===== src/rtl/counter_drv_pkg.sv =====
// Shared types and constants for the dual enable-counter driver.
// Mode 3 is reserved and folds onto concurrent ramping.
package counter_drv_pkg;

  localparam int unsigned DefaultWidth = 12;

  typedef enum logic [1:0] {
    StIdle,
    StClear,
    StRamp,
    StCheck
  } state_e;

  localparam logic [1:0] MODE_CONC = 2'd0;
  localparam logic [1:0] MODE_SEQ  = 2'd1;
  localparam logic [1:0] MODE_ONE  = 2'd2;

  function automatic logic [1:0] norm_mode(input logic [1:0] mode);
    return (mode == 2'd3) ? MODE_CONC : mode;
  endfunction

endpackage


===== src/rtl/shadow_counter.sv =====
// Clear/enable counter mirroring one counter of the driven block.
// reached_o looks at the next-state value so callers can stop an enable exactly on target.
module shadow_counter
  import counter_drv_pkg::*;
#(
  parameter int unsigned      Width  = DefaultWidth,
  parameter logic [Width-1:0] Target = {Width{1'b1}}
) (
  input  logic             clk_i,
  input  logic             rst_ni,
  input  logic             clr_i,
  input  logic             en_i,
  output logic [Width-1:0] count_o,
  output logic             reached_o
);

  logic [Width-1:0] count_d, count_q;

  always_comb begin
    count_d = count_q;
    if (clr_i) begin
      count_d = '0;
    end else if (en_i) begin
      count_d = count_q + {{(Width-1){1'b0}}, 1'b1};
    end
  end

  always_ff @(posedge clk_i) begin
    if (!rst_ni) begin
      count_q <= '0;
    end else begin
      count_q <= count_d;
    end
  end

  assign count_o   = count_q;
  assign reached_o = (count_d == Target);

endmodule


===== src/rtl/dual_counter_driver.sv =====
// Steers the dual enable-counter block to a programmed target, shadows both counters and
// cross-checks its count output each cycle of a run.
module dual_counter_driver
  import counter_drv_pkg::*;
#(
  parameter int unsigned      WIDTH   = DefaultWidth,
  parameter logic [WIDTH-1:0] TARGET1 = {WIDTH{1'b1}},
  parameter logic [WIDTH-1:0] TARGET2 = {WIDTH{1'b1}}
) (
  input  logic             clk,
  input  logic             rst,
  input  logic             start,
  input  logic [1:0]       mode,
  input  logic [WIDTH-1:0] count_in,
  input  logic             valid_in,
  output logic             dut_rst,
  output logic             ena1,
  output logic             ena2,
  output logic             busy,
  output logic             done,
  output logic             hit,
  output logic             mismatch,
  output logic [WIDTH+1:0] cycles
);

  state_e           state_q;
  logic [1:0]       mode_q;
  logic [WIDTH-1:0] shadow1, shadow2;
  logic             reached1, reached2;
  logic             ena1_nxt, ena2_nxt;
  logic             shadow_clr;
  logic             unused_shadow2;

  assign shadow_clr     = (state_q == StClear);
  assign unused_shadow2 = ^shadow2;

  shadow_counter #(
    .Width  (WIDTH),
    .Target (TARGET1)
  ) u_shadow1 (
    .clk_i     (clk),
    .rst_ni    (rst),
    .clr_i     (shadow_clr),
    .en_i      (ena1),
    .count_o   (shadow1),
    .reached_o (reached1)
  );

  shadow_counter #(
    .Width  (WIDTH),
    .Target (TARGET2)
  ) u_shadow2 (
    .clk_i     (clk),
    .rst_ni    (rst),
    .clr_i     (shadow_clr),
    .en_i      (ena2),
    .count_o   (shadow2),
    .reached_o (reached2)
  );

  // Enables follow the next shadow values, so each one drops on the edge its target is reached.
  always_comb begin
    ena1_nxt = !reached1;
    case (mode_q)
      MODE_SEQ: ena2_nxt = reached1 && !reached2;
      MODE_ONE: ena2_nxt = 1'b0;
      default:  ena2_nxt = !reached2;
    endcase
  end

  always_ff @(posedge clk) begin
    if (!rst) begin
      state_q  <= StIdle;
      mode_q   <= MODE_CONC;
      dut_rst  <= 1'b1;
      ena1     <= 1'b0;
      ena2     <= 1'b0;
      busy     <= 1'b0;
      done     <= 1'b0;
      hit      <= 1'b0;
      mismatch <= 1'b0;
      cycles   <= '0;
    end else begin
      dut_rst <= 1'b0;
      ena1    <= 1'b0;
      ena2    <= 1'b0;
      done    <= 1'b0;
      unique case (state_q)
        StIdle: begin
          if (start) begin
            state_q  <= StClear;
            mode_q   <= norm_mode(mode);
            dut_rst  <= 1'b1;
            busy     <= 1'b1;
            hit      <= 1'b0;
            mismatch <= 1'b0;
            cycles   <= '0;
          end
        end
        StClear: begin
          state_q <= StRamp;
          ena1    <= ena1_nxt;
          ena2    <= ena2_nxt;
        end
        StRamp: begin
          if (count_in != shadow1) mismatch <= 1'b1;
          if (cycles != '1) cycles <= cycles + {{(WIDTH+1){1'b0}}, 1'b1};
          ena1 <= ena1_nxt;
          ena2 <= ena2_nxt;
          if (!ena1_nxt && !ena2_nxt) state_q <= StCheck;
        end
        StCheck: begin
          if (count_in != shadow1) mismatch <= 1'b1;
          hit     <= !valid_in;
          done    <= 1'b1;
          busy    <= 1'b0;
          state_q <= StIdle;
        end
        default: state_q <= StIdle;
      endcase
    end
  end

endmodule

===== config.mk =====
export PLATFORM = asap7
export DESIGN_NAME = dual_counter_driver
export DESIGN_NICKNAME = d
export VERILOG_FILES = /design/src/rtl/counter_drv_pkg.sv /design/src/rtl/shadow_counter.sv /design/src/rtl/dual_counter_driver.sv
export SDC_FILE = /design/constraint.sdc
export NUM_CORES = 1
export LEC_CHECK = 0
export BUFFER_PORTS_ARGS = -buffer_cell BUFx2_ASAP7_75t_R
export CORE_ASPECT_RATIO = 0.6
export CORE_MARGIN = 0.75
export CORE_UTILIZATION = 55
export CORNER = TC
export DETAILED_ROUTE_END_ITERATION = 8
export PLACE_DENSITY_LB_ADDON = 0.2
export SLEW_MARGIN = 15
export SYNTH_ARGS = -nofsm -noshare
export SYNTH_HDL_FRONTEND = slang
export SYNTH_SLANG_ARGS = --single-unit

===== constraint.sdc =====
# times in ps, capacitances in fF
create_clock -name clk -period 330 [get_ports clk]
set_clock_uncertainty 20 [all_clocks]
set_input_delay 0 -clock clk [delete_from_list [all_inputs] [get_ports clk]]
set_output_delay 0 -clock clk [all_outputs]
set_load 2 [all_outputs]

==> impl_metrics.yaml <==
route:
  avgViaCountPerCell: 6.96
  routedWlPerCell_um: 1.68
  ant_nets: 0
  vias: 2791
  drtPass1Iterations: 3
  drc_errors: 0
  drt-initial-drc-count: 38
  drt-total-wl_um: 675
setup_path:
  crit_type: "reg -> reg"
  endpoint_kind: "register"
  cp_max_fo: 6
  critPathLaunchType: "register"
  worstPathArrival_ps: 361
  required_ps: 369
floorplanning:
  rows: 23
  fp.dieH_um: 7.84
  pin_count: 39
  start_util_pct: 56.3
  core_area_um2: 65.4
  die_x_um: 12.1
  die_area_um2: 94.5
placement:
  place_congestion: 0.536
  post_dp_cell_area_um2: 41.4
  dp_slack_ps: 18.6
  port_buffers: 38
  dpl.hpwl_um: 516
  placed_cells: 374
finish:
  nNetsFinal: 372
  fin_util_pct: 66.9
  fillers: 349
  drive_gt1_share_pct: 37.2
  syn2layout_area_growth_pct: 18.9
  final_cells: 401
  stdcell_area_um2: 43.8
  antenna_cells: 0
timing:
  min_period_ps: 323
  tightest_slew_ps: 80.7
  tns_ps: 0
  final-setup-viol-count: 0
  rsz0062_at_grt: "no"
  final_hold_viol_count: 0
  worst_slack_ps: 7.12
  timing.fmax_mhz: 3100
  max_slew_margin_pct: 74.8
  final-max-slew-violation-count: 0
  finalCritPeriodShare_pct: 97.8
yosys:
  yosysUniqueCellTypes: 34
  syn_area_per_cell_um2: 0.129
  ys_warn_count: 1
  syn-num-nets: 303
  netlist_instances: 285
  synthFlopType: "DFFHQNx1"
  yosysSeqAreaShare_pct: 38.8
  synth_area_um2: 36.8
  ys_async_sr_fraction_pct: 0
  ys_seq_elements: 49
clock_tree:
  cts_sinks: 49
  cts_resized: 0
  post-cts-setup-buffer-count: 0
  cts_tree: "built"
  htreeDepth: 2
  clockBufferDepth: 2
  root_buffer: "BUFx2"
  clock_latency_ps: 57
  numCtsBuffers: 5
  hold_buffers: 19
  clk_pin_slew_worst_paths_ps: 44
global_route:
  grtUsageTotal_pct: 8.82
  overflow: 0
  grt_max_degree: 17
  grt_pass1_vias: 2474
  grt_pass1_wl_um: 1080
status:
  status: "finished, final reports clean"
power:
  p_leak_nw: 40.9
  p_per_area_nw_per_um2: 7570
  vdd_ir_drop_max_uv: 6740
worst_hold_path:
  hold_path_class: "in -> reg"
run:
  cap_violations: 0
==> flip-flops by register name, summed over array words and instances (netlist names) <==
name,cells
cycles,14
u_shadow1.count_o,12
u_shadow2.count_o,12
mode_q,2
state_q,2
busy,1
done,1
dut_rst,1
ena1,1
ena2,1
hit,1
mismatch,1
==> where the power goes <==
group	internal [mW]	leakage, nW	switching [mW]
clock network	0.0514	1.19	0.0560
logic	0.0214	29.0	0.0214
registers	0.179	10.8	0.00261
total	0.251	40.9	0.0801
==> cell usage after synthesis (all sizes together) (4+ instances only) <==
cell     n  share of area [%]
AO32     7                2.2
XNOR2   15                6.6
DFFHQN  49                 39
OR5      8                2.6
OR4     11                3.1
INV     31                3.7
OAI21    8                2.5
OR3     25                6.0
AND3    24                5.7
OA21    11                3.0
AND2     7                2.0
OA211    4                1.3
NOR2    18                4.3
NAND2   13                3.1
AO21    17                4.0
AND4     4                1.1
BUF     13                2.9
OR2      5                1.2
==> layout by cell type, fill, tap and decap left out, types with 2 or more instances in the layout <==
master    Yosys  routed
AND2x2        5       5
AND2x4        2       2
AND3x1       24      24
AND4x1        4       4
AND5x1        3       3
AO21x1       17      17
AO32x1        7       7
AOI21x1       2       2
BUFx2         9      64
BUFx3         3      18
DFFHQNx1     49      49
INVx1        31      31
NAND2x1      13      13
NAND3x1       2       2
NOR2x1       18      18
OA211x2       4       4
OA21x2       11      11
OAI21x1       8       8
OR2x2         5       5
OR3x1        24      24
OR4x1        10      10
OR5x1         7       7
XNOR2x2      14      14
XOR2x2        3       3
==> worst max-delay path, cell delays in order, from the launching register on <==
cell and delay (ps):
DFFHQNx1 80, XNOR2x2 44, OR4x1 37, OR5x1 46, OR5x1 48, BUFx2 21, AO32x1 30
==> routing by layer <==
| metal | share of wire, % | wire [µm] | vias up | global-route usage [%] |
|---|---|---|---|---|
| M1 | - | - | 1139 | - |
| M2 | 47 | 317 | 1470 | 23.7 |
| M3 | 40 | 271 | 160 | 14.5 |
| M4 | 11 | 71 | 22 | 2.95 |
| M5 | 2.2 | 15 | 0 | 1.78 |
| M6 | 0 | 0 | 0 | 0 |
| M7 | 0 | 0 | - | 0 |
==> kinds of logic after synthesis <==
family                 share of synthesized area [%]
flip-flops                                      38.8
AND/OR/NAND/NOR                                 31.2
XOR/XNOR                                        7.88
AO/OA/AOI/OAI                                   15.5
buffers and inverters                           6.57
==> area by class of cell <==
type	instances	area [µm²]	share of cell area [%]
Inverter	31	1.36	3.10
Tap cell	46	1.34	3.06
Multi-Input combinational cell	192	20.1	45.9
Clock buffer	8	0.948	2.17
Sequential cell	49	14.3	32.6
Timing Repair Buffer	75	5.73	13.1
==> path summary, 6_finish.rpt <==
path,startpoint,endpoint,slack [ps],cells past startpoint
worst max-delay path,u_shadow1.count_o[5]$_SDFF_PN0_,mismatch$_SDFFE_PN0P_,7,6
worst min-delay path,mode[1],mode_q[0]$_SDFFE_PN0P_,2,7
worst max register to register,u_shadow1.count_o[5]$_SDFF_PN0_,mismatch$_SDFFE_PN0P_,7,6
worst min register to register,mismatch$_SDFFE_PN0P_,mismatch$_SDFFE_PN0P_,43,2
==> stage by stage <==
stage          power (mW)  hold slack [ps]
6_report            0.331             2.02
5_1_grt             0.340             2.77
4_1_cts             0.332            0.688
3_5_place_dp        0.229             15.4
3_3_place_gp        0.228             15.0
2_1_floorplan       0.219             3.54
Power figures use the tool's default switching activity.
